### config.mk
export PLATFORM = ihp-sg13g2
export DESIGN_NAME = regfile_writeback_arbiter
export DESIGN_NICKNAME = d
export VERILOG_FILES = /design/src/rtl/regfile_writeback_arbiter.sv
export SDC_FILE = /design/constraint.sdc
export NUM_CORES = 1
export LEC_CHECK = 0
export BUFFER_PORTS_ARGS = -buffer_cell sg13g2_buf_2
export CORE_UTILIZATION = 40
export CTS_BUF_LIST = sg13g2_buf_4
export CTS_CLUSTER_DIAMETER = 150
export DETAILED_ROUTE_END_ITERATION = 10
export PLACE_DENSITY_LB_ADDON = 0.3
export REMOVE_ABC_BUFFERS = 1
export SLEW_MARGIN = 20
export SYNTH_ARGS = -nofsm -noshare
export SYNTH_HDL_FRONTEND = slang
export SYNTH_SLANG_ARGS = --single-unit
### constraint.sdc
create_clock -name clock -period 4 [get_ports clock]
set_input_delay 0.2 -clock clock [delete_from_list [all_inputs] [get_ports clock]]
set_output_delay 0.2 -clock clock [all_outputs]
set_load 0.02 [all_outputs]
### src/rtl/regfile_writeback_arbiter.sv
`default_nettype none
// ============================================================================
// Module      : regfile_writeback_arbiter
// Description : Register-file write-port master. Merges ALU and load results.
//               ALU results win; loads wait in a FIFO. Optional WB_BYPASS_EN.
// Revision    : 1.0 - initial release
// ============================================================================
module regfile_writeback_arbiter #(
    parameter int DATA_W     = 64,
    parameter int FIFO_DEPTH = 4
) (
    input  logic                          clock,
    input  logic                          reset,
    input  logic                          alu_valid,
    input  logic [4:0]                    alu_rd,
    input  logic [DATA_W-1:0]             alu_data,
    input  logic                          ld_valid,
    output logic                          ld_ready,
    input  logic [4:0]                    ld_rd,
    input  logic [DATA_W-1:0]             ld_data,
`ifdef WB_BYPASS_EN
    input  logic [4:0]                    byp_rs1,
    input  logic [4:0]                    byp_rs2,
    output logic                          byp_hit1,
    output logic                          byp_hit2,
    output logic [DATA_W-1:0]             byp_data1,
    output logic [DATA_W-1:0]             byp_data2,
`endif
    output logic                          RegWrite,
    output logic [4:0]                    rd,
    output logic [DATA_W-1:0]             Write_Data,
    output logic [$clog2(FIFO_DEPTH):0]   pending_count
);

    localparam int                 c_PTR_W = $clog2(FIFO_DEPTH);
    localparam int                 c_CNT_W = c_PTR_W + 1;
    localparam logic [c_CNT_W-1:0] c_FULL  = c_CNT_W'(FIFO_DEPTH);
    localparam logic [4:0]         c_X0    = 5'd0;

    // Load-result buffer
    logic [4:0]             r_fifo_rd   [FIFO_DEPTH];
    logic [DATA_W-1:0]      r_fifo_data [FIFO_DEPTH];
    logic [FIFO_DEPTH-1:0]  r_fifo_vld;
    logic [c_PTR_W-1:0]     r_wr_ptr;
    logic [c_PTR_W-1:0]     r_rd_ptr;
    logic [c_CNT_W-1:0]     r_count;

    // Registered write slot
    logic                   r_reg_write;
    logic [4:0]             r_rd;
    logic [DATA_W-1:0]      r_write_data;

    logic                   w_full;
    logic                   w_empty;
    logic                   w_ld_ready;
    logic                   w_enq;
    logic                   w_alu_wr;
    logic                   w_pop;
    logic                   w_head_vld;
    logic [4:0]             w_head_rd;
    logic [DATA_W-1:0]      w_head_data;
    logic [FIFO_DEPTH-1:0]  w_squash;
    logic [FIFO_DEPTH-1:0]  w_vld_next;
    logic [c_CNT_W-1:0]     w_count_next;

    assign w_full     = (r_count == c_FULL);
    assign w_empty    = (r_count == '0);
    assign w_ld_ready = !w_full && !reset;

    // A handshake with rd==x0 completes but stores nothing.
    assign w_enq      = ld_valid && w_ld_ready && (ld_rd != c_X0);
    assign w_alu_wr   = alu_valid && (alu_rd != c_X0);
    assign w_pop      = !w_alu_wr && !w_empty;

    assign w_head_vld  = r_fifo_vld[r_rd_ptr];
    assign w_head_rd   = r_fifo_rd[r_rd_ptr];
    assign w_head_data = r_fifo_data[r_rd_ptr];

    // Any buffered load to the ALU's rd is older than the ALU result.
    generate
        for (genvar i = 0; i < FIFO_DEPTH; i++) begin : g_squash
            assign w_squash[i] = w_alu_wr && (r_fifo_rd[i] == alu_rd);
        end
    endgenerate

    // The enqueued slot is set after squash, so a same-cycle load to the ALU's rd survives.
    always_comb begin
        w_vld_next = r_fifo_vld & ~w_squash;
        if (w_pop) begin
            w_vld_next[r_rd_ptr] = 1'b0;
        end
        if (w_enq) begin
            w_vld_next[r_wr_ptr] = 1'b1;
        end
    end

    always_comb begin
        w_count_next = r_count;
        case ({w_enq, w_pop})
            2'b10:   w_count_next = r_count + c_CNT_W'(1);
            2'b01:   w_count_next = r_count - c_CNT_W'(1);
            default: w_count_next = r_count;
        endcase
    end

    always_ff @(posedge clock) begin
        if (reset) begin
            r_fifo_vld <= '0;
            r_wr_ptr   <= '0;
            r_rd_ptr   <= '0;
            r_count    <= '0;
        end else begin
            r_fifo_vld <= w_vld_next;
            r_count    <= w_count_next;
            if (w_enq) begin
                r_wr_ptr <= r_wr_ptr + c_PTR_W'(1);
            end
            if (w_pop) begin
                r_rd_ptr <= r_rd_ptr + c_PTR_W'(1);
            end
        end
    end

    // Payload storage needs no reset; occupancy is tracked by the valid bits and count.
    always_ff @(posedge clock) begin
        if (w_enq) begin
            r_fifo_rd[r_wr_ptr]   <= ld_rd;
            r_fifo_data[r_wr_ptr] <= ld_data;
        end
    end

    always_ff @(posedge clock) begin
        if (reset) begin
            r_reg_write  <= 1'b0;
            r_rd         <= 5'd0;
            r_write_data <= '0;
        end else if (w_alu_wr) begin
            r_reg_write  <= 1'b1;
            r_rd         <= alu_rd;
            r_write_data <= alu_data;
        end else if (w_pop) begin
            // A squashed head is popped silently.
            r_reg_write <= w_head_vld;
            if (w_head_vld) begin
                r_rd         <= w_head_rd;
                r_write_data <= w_head_data;
            end
        end else begin
            r_reg_write <= 1'b0;
        end
    end

    assign ld_ready      = w_ld_ready;
    assign RegWrite      = r_reg_write;
    assign rd            = r_rd;
    assign Write_Data    = r_write_data;
    assign pending_count = r_count;

`ifdef WB_BYPASS_EN
    // Forward the in-flight write past the register file's pre-edge read.
    assign byp_hit1  = r_reg_write && (r_rd == byp_rs1) && (byp_rs1 != c_X0);
    assign byp_hit2  = r_reg_write && (r_rd == byp_rs2) && (byp_rs2 != c_X0);
    assign byp_data1 = r_write_data;
    assign byp_data2 = r_write_data;
`endif

endmodule
`default_nettype wire

==> results of run 1 <==
==> worst max-delay path, stage by stage (launching register included) <==
cell	delay [ns]
sg13g2_dfrbpq_1	0.27
sg13g2_nor2_2	0.08
sg13g2_a221oi_1	0.45
sg13g2_buf_1	0.24
sg13g2_nand3_1	0.37
sg13g2_buf_1	0.23
sg13g2_buf_1	0.21
sg13g2_buf_1	0.23
sg13g2_mux2_1	0.18
==> final timing paths <==
path,end,slack (ns),cells after the start
worst max-delay path,r_fifo_data[1][14],1.61,8
worst min-delay path,rd[2],0.03,3
worst min register to register,Write_Data[0],0.32,2
worst max register to register,r_fifo_data[1][14],1.61,8
==> cell type report <==
cell class                 instances  share of cell area [%]
multi-input combinational        715                    29.7
clock buffer                      57                    2.24
timing repair buffer             459                    13.4
tie                              359                    7.04
sequential                       359                    47.5
clock inverter                     1                  0.0147
inverter                           9                   0.137
==> sequential cells by signal, summed over array words and instances (netlist names), 2 cells and up, named ones only <==
| name | flops |
|---|---|
| rd | 5 |
| r_rd_ptr | 2 |
| Write_Data | 64 |
| pending_count | 3 |
| r_fifo_vld | 4 |
| r_wr_ptr | 2 |
| r_fifo_data | 256 |
| r_fifo_rd | 20 |
==> kinds of logic (layout without fill, tap and decap cells) <==
logic type,count (synthesis),count (layout)
xor gates and xnor gates,24,24
other,1,359
muxes,349,349
AOI/OAI and AO/OA,91,91
and+or+nand+nor,251,251
DFF,359,359
buffers and inverters,103,526
==> layout by cell type, fill, tap and decap left out, types with 2 or more instances in the layout <==
cell and n:
sg13g2_nand2_1 6, sg13g2_dfrbpq_1 359, sg13g2_or2_1 2, sg13g2_nand4_1 4, sg13g2_a21o_1 3, sg13g2_dlygate4sd3_1 134, sg13g2_o21ai_1 76, sg13g2_inv_1 9
sg13g2_and2_1 2, sg13g2_mux2_1 277, sg13g2_mux4_1 70, sg13g2_xor2_1 13, sg13g2_buf_2 218, sg13g2_nand3b_1 2, sg13g2_a221oi_1 3, sg13g2_nor3_1 72
sg13g2_buf_1 106, sg13g2_tiehi 359, sg13g2_nand3_1 12, sg13g2_buf_4 58, sg13g2_a21oi_1 5, sg13g2_a22oi_1 3, sg13g2_mux2_2 2, sg13g2_xnor2_1 11
sg13g2_nor2_1 141, sg13g2_nand2b_1 4
==> synthesized netlist by cell type (all sizes together) <==
cell    number
a221oi       3
xor2        13
o21ai       76
tiehi        1
nand3       12
nor2       142
inv          9
xnor2       11
dfrbpq     359
nand2b       4
nor2b        1
and2         2
mux2       279
buf         94
nand2        7
or2          2
nor4         1
mux4        70
a22oi        3
a21oi        6
nand4        4
nor3        73
nand3b       2
a21o         3
or4          1
==> per-layer routing <==
layer	wire (microns)	part of all wire [%]
Metal2	29900	53
Metal3	26700	47
Metal4	266	0.47
Metal5	0	0
==> power by group through the flow <==
stage	Clock [mW]	Combinational, mW	Sequential, mW
2_1_floorplan	0	0.903	6.02
3_3_place_gp	0	1.12	6.03
3_5_place_dp	0	1.14	6.04
4_1_cts	1.36	1.23	5.96
5_1_grt	1.49	1.33	6.01
6_report	1.33	1.22	5.96
==> metrics by stage <==
step / util (%) / std cells
after floorplan: - / 1442
after CTS: 49.6 / 1958
after detailed placement: 45.6 / 1767
final: 49.6 / 1959
after global placement: 45.6 / 1767
after global routing: 49.6 / 1959
==> summary by stage, run 1 <==
Timing
The final critical path time including I/O delays and setup is 2.39 ns. The actual slew at the worst max-slew pin is 0.591 ns. The number of failing setup endpoints in the final timing report is 0.

The max-fanout violation count came to 0. Measured against its own limit, the worst slew margin works out to 76.4%. The number of pins exceeding their max-slew limit in the final report is 0. Setup repair after global routing left no endpoint under its margin. The maximum frequency from static timing analysis is 419 MHz. Setup total negative slack on the finished layout was measured at 0 ns. The worst-case clock skew is 0.0342 ns. After layout, the worst setup slack is 1.61 ns. The final worst-path cycle share is 59.7%. The number of failing hold endpoints at the final stage is 0. The final hold slack is 0.0259 ns.

CTS
The number of hold buffers added after CTS was 133. The number of buffers created by CTS is 54. After clock tree synthesis, the clock-pin slew on the worst setup and hold paths is 0.06 ns. The number of resized instances in the post-cts repair step is 0. The clock drives 359 sinks. The TritonCTS clock tree is built. The H-tree depth is 3. Counting along the longest clock path gives a buffer depth of 3. The number of buffers inserted by post-CTS setup repair is 0.

The library cell used as clock root buffer is sg13g2_buf_4. Clock latency on the worst-skew pair, taken at its later pin, is 0.44 ns.

Layout
The layout overhead on the synthesized area is 22.5%. Counting the fill cells in the layout gives 4068. The sequential cells in the finished layout cover a total of 0.0176 sq mm. The finished cells cover 0.0370 sq mm. In the final design database the tool counted 2099 nets. The number of diodes is 0. Summing all multi-input logic gate instances after layout gives 0.0110 sq mm.

The post-route netlist has 14.5% of its cells at a drive strength greater than 1.

Power
The share of total power dissipated in sequential elements is 70.0%. For this design the ratio of total power to cell area is 230 mW/mm^2. The internal power consumption is 7.01 mW. The switching share of total power is 17.7%. The part of the power in the clock network is 15.6%. The peak supply drop is 2.88 mV.

Summed over all cells, the static leakage comes to 2580 nW. The overall power consumption is 8.51 mW. The net switching power is 1.51 mW. Combinational logic is responsible for 14.4% of the overall power.

Routing
The remaining number of nets flagged by the antenna check after routing is 0. After detailed routing, the total wire length is 56800 microns. The routed via count is 10772. The first detailed-routing pass ran for 4 iterations.

The via density per instance is 5.50. For this run, design rule violations remaining after detail routing come to 0. The first routing iteration left 393 violations. After detailed routing, the average wire length per cell comes to 29.0 microns.

Yosys
After Yosys synthesis, and, or, nand and nor cells account for 6.78% of the synthesized area. After synthesis, the share of cell area in mux cells is 25.6%. After synthesis, the mean cell area works out to 25.6 sq um. After synthesis, the largest area contributor takes up 58.2% of total cell area. After synthesis, the netlist uses 35 different library cells. The largest family of logic cells by synthesized area is multiplexers.

sg13g2_dfrbpq_1 takes more of the synthesized area than any other cell. After synthesis the netlist holds a flip-flop and latch count of 359. Sorting the synthesized cells by area gives the leading types as sg13g2_dfrbpq_1, sg13g2_mux2_1, sg13g2_mux4_1, sg13g2_nor2_1, sg13g2_o21ai_1.

The synthesized instance count is 1178. The mapped netlist covers 0.0302 sq mm. The synthesized netlist devotes 1.15% of its cell area to XOR and XNOR gates. For this run, the number of Yosys warnings is 1. Summing the sequential cell areas from Yosys gives 58.2% of the chip area. The post-synthesis compound-gate area fraction is 2.86%.

Floorplanning
The cell row count is 72. The initial core utilization is 40.5%. The total area inside the core boundary comes to 0.0746 sq mm. The number of tap cells inserted is 0.

The die outline area is 0.0960 sq mm. From left edge to right edge, the die measures 310 microns. Pin placement for this block handled 216 I/O pins. The die is 310 microns tall.

Placed design
The total of buffers placed on input and output ports is 215. Detailed placement ended at an HPWL of 42600 microns. The placed instance area is 0.0340 sq mm. The minimum setup slack after placement is 1.54 ns. The congestion estimate from routability-driven global placement came to 0.524.

Global route
The via count of the first global-routing pass is 12150. The initial antenna violation count is 0. The first global-routing pass estimated 87400 microns of wire. The total congestion overflow after global routing is 0. After global routing, the most crowded layer is Metal2. Entering global routing, the biggest net connects 9 pins. Across every metal layer, demand over resource in global routing totals 7.64%. In the global route stage, Metal2 resource usage came out at 17.9%. Global routing consumed, on the Metal4 layer, 0% of the routing resources. The Metal3 usage in global routing is 13.1%.

Worst setup path
The worst register-to-register path begins at pending_count[0]. STA classifies the critical path startpoint as a register. At the worst endpoint, the arrival time is 2.70 ns. In this run the worst path has a maximum fanout of 8. The worst setup path is captured at a register. STA puts the critical path data required time at 4.31 ns. The category of the most critical setup path is register to register. The beginning of the critical path is pending_count[0].

Flow run
Max-cap violations in this run came to 0.

Worst hold path
The startpoint of the lowest-slack hold path is alu_rd[2]. The worst min-delay path category is primary input to register.

Status
The run finished with clean final reports.
No activity file was read; power rests on OpenSTA's default activity.
==> run 2, diff against run 1 <==
==> constraint.sdc (replaced) <==
create_clock -name clock -period 2.4 [get_ports clock]
set_input_delay 0.12 -clock clock [delete_from_list [all_inputs] [get_ports clock]]
set_output_delay 0.12 -clock clock [all_outputs]
set_load 0.02 [all_outputs]
==> run 2 against run 1 <==
Compared with the run above: critical path depth decreased by 1; cell area increased by 0.79%; clock skew decreased by 0.011 ns; core utilization increased by 0.39 points; sequential power increased by 67%; count of clock-buffer cells in the layout unchanged; first-iteration DRC count decreased by 2.8%; highest routed layer unchanged.
==> summary by stage, run 2 (same netlist as run 1, synthesis figures left out) <==
Routing
Signal routing reaches up to Metal4. The detail route stage leaves a number of antenna-violating nets equal to 0. In the routed layout, each cell is associated on average with a via count of 5.43. For this block, the initial DRC count from the detailed router was 382. Dividing the detail-routed wire length by the instance count gives 29.1 microns.

Wires add up to 57800 microns. The detailed-routed wire length on Metal4 is 308 microns. The total routed wire length on the Metal2 layer is 30500 microns. The count of unresolved DRC violations after routing is 0.

The routed wire length on Metal3 is 26900 microns. For this run, the detailed router's first-pass iteration total came to 4. The routed via count is 10781.

Timing
Timing would allow up to 534 MHz. Dividing the final minimum period by the clock period gives 78.0%. Across the routed clock network, the largest skew measured is 0.0229 ns.

The number of failing setup endpoints in the final timing report is 0. The worst pin sits at a relative slew slack of 77.3%. The number of pins exceeding their max-slew limit in the final report came to 0. The final hold slack is 0.00690 ns.

The number of failing hold endpoints at the final stage is 0. The actual slew at the worst max-slew pin is 0.569 ns. The final critical path time including I/O delays and setup is 1.87 ns. Setup repair after global routing left no endpoint under its margin.

Setup total negative slack on the finished layout was measured at 0 ns. The max-fanout violation count is 0.

Status
The run finished with clean final reports.

CTS
Clock-pin slew was measured on the worst setup and hold paths at 0.05 ns. In this run, post-CTS hold repair placed 139 buffers. The TritonCTS clock tree is built. Once the clock tree was built, the resizer swapped 0 gates to a different size. The library cell used as clock root buffer is sg13g2_buf_4. The number of clock sinks is 359. The number of buffers inserted by post-CTS setup repair is 0.

The number of buffers created by CTS is 54. The H-tree depth is 3. The largest buffer count on any clock path is 3. The clock reaches the later pin of the worst-skew pair after 0.43 ns.

Floorplanning
The die width is 310 microns. The area of the core region is 0.0746 sq mm. The height of the die is 310 microns.

The number of tap cells inserted is 0. The initial utilization of the core area, before any placement, comes to 40.5%. The number of top-level pins is 216. After floorplanning, the core was divided into 72 placement rows.

The floorplan step defined a die boundary enclosing 0.0960 sq mm.

Power
In this run the static leakage power is 2560 nW. The peak supply drop is 4.38 mV. The total power density per cell area is 380 mW/mm^2. The share of total power dissipated in combinational logic is 14.4%. The part of the power in the clock network is 15.5%.

Cell internal power was estimated by the tool at 11.7 mW. In this run the power spent charging and discharging nets is 2.50 mW. The switching share of total power is 17.6%.

The overall power consumption is 14.2 mW. The sequential share of power is 70.1%.

Global route
Global routing used 7.70% of the available tracks. The total congestion overflow after global routing is 0. The first global-routing pass estimated 87700 microns of wire. Entering global routing, the biggest net connects 9 pins. The initial antenna violation count was 0. The via count of the first global-routing pass is 12165.

Worst setup path
The reg-to-reg setup timing slack is 0.53 ns. The critical path starts at pending_count[0]. Measured in cells, the most critical reg-to-reg path has a length of 7. The destination of the critical timing path is r_fifo_data[2][35]. The endpoint identified for the worst register-to-register timing path is r_fifo_data[2][35]. The worst path required time is 2.71 ns. The category of the most critical setup path is register to register.

Along the worst path, the maximum fanout reaches 8. The startpoint type of the worst setup path is a register. STA puts the critical path data arrival time at 2.18 ns.

The critical path capture point type is a register. The worst reg2reg path startpoint is pending_count[0].

Layout
The largest register by flop count is r_fifo_data. The number of diodes is 0. The flip-flop count of the largest register, all copies and words added is 256. With fillers left out, the area of the finished cells amounts to 0.0373 sq mm. In the layout the commonest cells are sg13g2_dfrbpq_1, sg13g2_tiehi, sg13g2_mux2_1, sg13g2_buf_2, sg13g2_nor2_1. Relative to the synthesized area, the layout overhead comes to 23.5%. The fraction of layout cells with a size suffix above 1 is 15.4%. The final layout net count is 2124.

Placed design
In this run the cell area measured after placement is 0.0342 sq mm. The placer congestion estimate is 0.521. After legalization and detailed placement, the total HPWL measured 43600 microns.

The total of buffers placed on input and output ports is 215.

Worst hold path
The path class of the tightest hold or removal check is primary input to register.

Flow run
Max-cap violations in this run came to 0.
-- run 2: power groups by stage --
stage | Combinational (mW) | Sequential (mW) | Clock (mW)
floorplan | 1.51 | 10.0 | 0
global placement | 1.88 | 10.1 | 0
detailed placement | 1.89 | 10.1 | 0
CTS | 2.06 | 9.96 | 2.25
global route | 2.23 | 10.0 | 2.44
finish | 2.05 | 9.95 | 2.20
-- run 2: layer usage --
layer	vias up	global-route usage (%)
Metal4	0	0
Metal2	4898	18.0
Metal1	5832	-
Metal5	-	0
Metal3	51	13.2
-- run 2: area by class of cell --
| type | instances | area, sq um |
|---|---|---|
| clock buffer | 57 | 827 |
| timing repair buffer | 484 | 5240 |
| inverter | 9 | 50.8 |
| clock inverter | 1 | 5.44 |
| multi-input combinational | 715 | 11000 |
| fill | 4092 | 37300 |
| tie | 359 | 2610 |
| sequential | 359 | 17600 |
-- run 2: worst min-delay path by stage --
stage                         start         endpoint  cells past startpoint  slack [ns]
floorplan                     reset    r_fifo_vld[0]                      1        0.17
global placement    r_fifo_rd[0][2]  r_fifo_rd[0][2]                      2        0.30
detailed placement  r_fifo_rd[0][2]  r_fifo_rd[0][2]                      2        0.30
CTS                    alu_data[50]   Write_Data[50]                      3       0.009
global route           alu_data[50]   Write_Data[50]                      3       0.003
finish                 alu_data[50]   Write_Data[50]                      3       0.007
-- run 2: stage by stage --
| step | setup slack [ns] | utilization, % | instances |
|---|---|---|---|
| after floorplan | -1.50 | - | 1442 |
| after global placement | 0.601 | 45.9 | 1787 |
| after detailed placement | 0.554 | 45.9 | 1787 |
| after CTS | 0.527 | 50.0 | 1984 |
| after global routing | 0.366 | 50.0 | 1984 |
| final | 0.527 | 50.0 | 1984 |
-- run 2: critical path, stage by stage, from the launching register on --
cell	delay, ns
sg13g2_dfrbpq_1	0.27
sg13g2_nor2_2	0.09
sg13g2_a221oi_1	0.50
sg13g2_nand3b_1	0.23
sg13g2_buf_1	0.17
sg13g2_buf_4	0.14
sg13g2_buf_1	0.20
sg13g2_mux2_1	0.18
==> run 3, diff against run 2 <==
==> constraint.sdc (replaced) <==
create_clock -name clock -period 1.8 [get_ports clock]
set_input_delay 0.09 -clock clock [delete_from_list [all_inputs] [get_ports clock]]
set_output_delay 0.09 -clock clock [all_outputs]
set_load 0.02 [all_outputs]
==> run 3 against run 2 <==
Compared with the run above: clock power grew 35%; largest cell class unchanged; global-route usage is essentially flat; register-to-register slack lost 0.34 ns; largest power group unchanged.
==> summary by stage, run 3 (same netlist as run 1, synthesis figures left out) <==
Status
The run finished with clean final reports.

Worst setup path
The number of buffers and inverters on the critical path is 4. By startpoint and endpoint, the worst setup path is classified as register to register. STA classifies the critical path endpoint as a register. The peak fanout along the critical path is 8. The arrival time at the worst endpoint is 1.91 ns. The delay of the slowest critical-path stage is 0.28 ns. Setup slack on the worst reg-to-reg path comes out at 0.18 ns. The worst register-to-register path begins at pending_count[0]. The cell with the biggest individual delay on the critical path is sg13g2_dfrbpq_1. At the worst endpoint, the required time is 2.10 ns. The cell depth of the worst flop-to-flop path is 8. The gate family responsible for the most delay along the worst path is buffers and inverters.

The startpoint type of the worst setup path is a register. Walking the worst path, the cells encountered are nor2_2 -> a221oi_1 -> buf_2 -> buf_1 -> nand3_1 -> buf_2 -> buf_1 -> mux2_1. The worst register-to-register path ends at r_fifo_data[3][61].

Layout
The library cells used most frequently in the layout, excluding fill and tap cells, are sg13g2_dfrbpq_1, sg13g2_tiehi, sg13g2_mux2_1, sg13g2_buf_2, sg13g2_nor2_1. The post-route netlist has 16.6% of its cells at a drive strength greater than 1. More flip-flops sit in one register than any other, and that register is r_fifo_data. The filler cells instantiated in the layout total 4055. The flip-flop count of the largest register, all copies and words added is 256.

The total non-filler cell area in the finished layout is 0.0375 sq mm. The number of diodes is 0. Across the whole layout, storage elements account for 0.0176 sq mm. The area of the multi-input gates is 0.0110 sq mm. From synthesis to final layout, the design area changed by 24.2%.

The final layout net count is 2129. Once layout is complete, the cells apart from fillers number 1989.

Global route
The maximum number of pins on one net before global-route repair is 9. The total routing resource utilization after global routing is 7.70%. The via count of the first global-routing pass came to 12204. Global routing consumed, on the Metal3 layer, 13.3% of the routing resources. After global routing, the most crowded layer is Metal2.

In the global route stage, Metal4 resource usage came out at 0.0483%. The total congestion overflow after global routing is 0. The global-route wire length before repair is 87800 microns. The initial antenna violation count is 0. In the global route stage, Metal2 resource usage came out at 17.8%.

Placed design
The placed wire-length estimate is 43100 microns. Counting tap cells, the placed design contains a total of 1789 instances. The total of buffers placed on input and output ports is 215. The congestion estimate from routability-driven global placement came to 0.521. The placed instance area is 0.0344 sq mm.

Routing
The first TritonRoute pass finished after 4 iterations. The detailed router placed 10799 vias in this run. The remaining number of nets flagged by the antenna check after routing is 0. After detailed routing, the number of vias per cell comes to 5.43. The detailed router finished its first iteration with 389 violations. For this block, the routed nets add up to 57400 microns of wire. The average routed wire per standard cell is 28.8 microns. After detailed routing, the number of remaining DRC violations is 0.

Worst hold path
For hold timing, the worst endpoint is rd[2]. The worst hold path belongs to the class primary input to register. The startpoint of the lowest-slack hold path is alu_valid. The count of cells along the worst hold path is 5.

CTS
The number of buffers created by CTS is 54. The clock passes through at most 3 buffers. The tree built by TritonCTS fans out to 359 sinks.

TritonCTS built the clock tree. The H-tree depth is 3. The clock-pin slew on the worst setup and hold paths is 0.06 ns. The clock latency on the worst-skew pair is 0.43 ns. The root buffer cell chosen for the clock tree is sg13g2_buf_4.

Floorplanning
Once the floorplan was initialized, standard cells occupied 40.5% of the core. The cell row count is 72. The height of the die is 310 microns. The flow inserted 0 tap cells. The number of top-level pins is 216. The die outline area is 0.0960 sq mm. The floorplan step defined a core boundary enclosing 0.0746 sq mm. The die width is 310 microns.

Timing
Across all hold checks on the routed design, the worst slack comes to 0.0595 ns. The maximum frequency from static timing analysis is 619 MHz. The actual slew at the worst max-slew pin is 0.372 ns.

In this run the tightest slew margin relative to its limit is 85.2%. The final critical path takes up 89.8% of the cycle. The number of pins exceeding their max-slew limit in the final report was 0. Setup violations remaining at the end of the flow were counted as 0. Counting I/O delays and the setup requirement, the final critical path takes 1.62 ns. Between clock sinks in the finished design, the worst skew comes to 0.0221 ns. Setup repair after global routing left no endpoint under its margin. The max-fanout violation count was 0.

The number of failing hold endpoints at the final stage is 0.

Power
The overall power consumption is 19.0 mW. The cell leakage power is 2560 nW. IR analysis of the VDD net gives a maximum drop of 5.33 mV. The total power density per cell area is 506 mW/mm^2.

Flow run
The max-capacitance violation count is 0.
## run 3: cell types whose count changed in the layout (fill, tap and decap cells not counted), sizes merged
cell         change
dlygate4sd3      -2
buf              +7
## run 3: stage by stage
| stage | setup slack [ns] | util [%] | TNS (ns) |
|---|---|---|---|
| CTS | 0.119 | 50.3 | 0 |
| floorplan | -2.10 | - | -620.94 |
| finish | 0.183 | 50.3 | 0 |
| global route | 0.00377 | 50.3 | 0 |
| global placement | -0.0381 | 46.1 | -0.0567 |
| detailed placement | -0.0545 | 46.1 | -0.545 |
## run 3: worst max path at each step
stage	from	endpoint	slack, ns	depth (start not counted)
5_1_grt	pending_count[1]	r_fifo_data[3][23]	0.004	8
4_1_cts	pending_count[0]	r_fifo_rd[3][1]	0.12	8
3_5_place_dp	pending_count[0]	Write_Data[26]	-0.05	7
6_report	pending_count[0]	r_fifo_data[3][61]	0.18	8
2_1_floorplan	pending_count[0]	r_fifo_vld[2]	-2.10	5
3_3_place_gp	pending_count[0]	Write_Data[26]	-0.04	7
## run 3: per-layer routing
metal,vias up,routed length [microns]
Metal1,5858,-
Metal2,4865,30000
Metal3,72,27100
Metal4,4,291
Metal5,-,8
## run 3: layout make-up
class / count / area share [%]
Clock buffer: 57 / 2.21
Multi-Input combinational cell: 715 / 29.3
Clock inverter: 1 / 0.0145
Tie cell: 359 / 6.95
Inverter: 9 / 0.135
Sequential cell: 359 / 46.9
Timing Repair Buffer: 489 / 14.5
## run 3: what timing repair did
item,CTS,global route
pin swaps,2,0
gates resized for setup,0,2
hold buffers,137,0
endpoints found under the setup margin,41,13
endpoints found under the hold margin,344,0
setup buffers,5,0
## run 3: worst register-to-register path, delay by kind of cell (launching register included)
kind / cells / stage delay [ns]
muxes: 1 / 0.17
and+or+nand+nor: 2 / 0.23
AOI/OAI and AO/OA: 1 / 0.14
buffers and inverters: 4 / 0.66
DFF: 1 / 0.28
## run 3: where the power goes
group / internal, mW / total [mW] / switching, mW
sequential: 12.7 / 13.3 / 0.553
combinational: 1.74 / 2.75 / 1.01
clock: 1.17 / 2.96 / 1.79
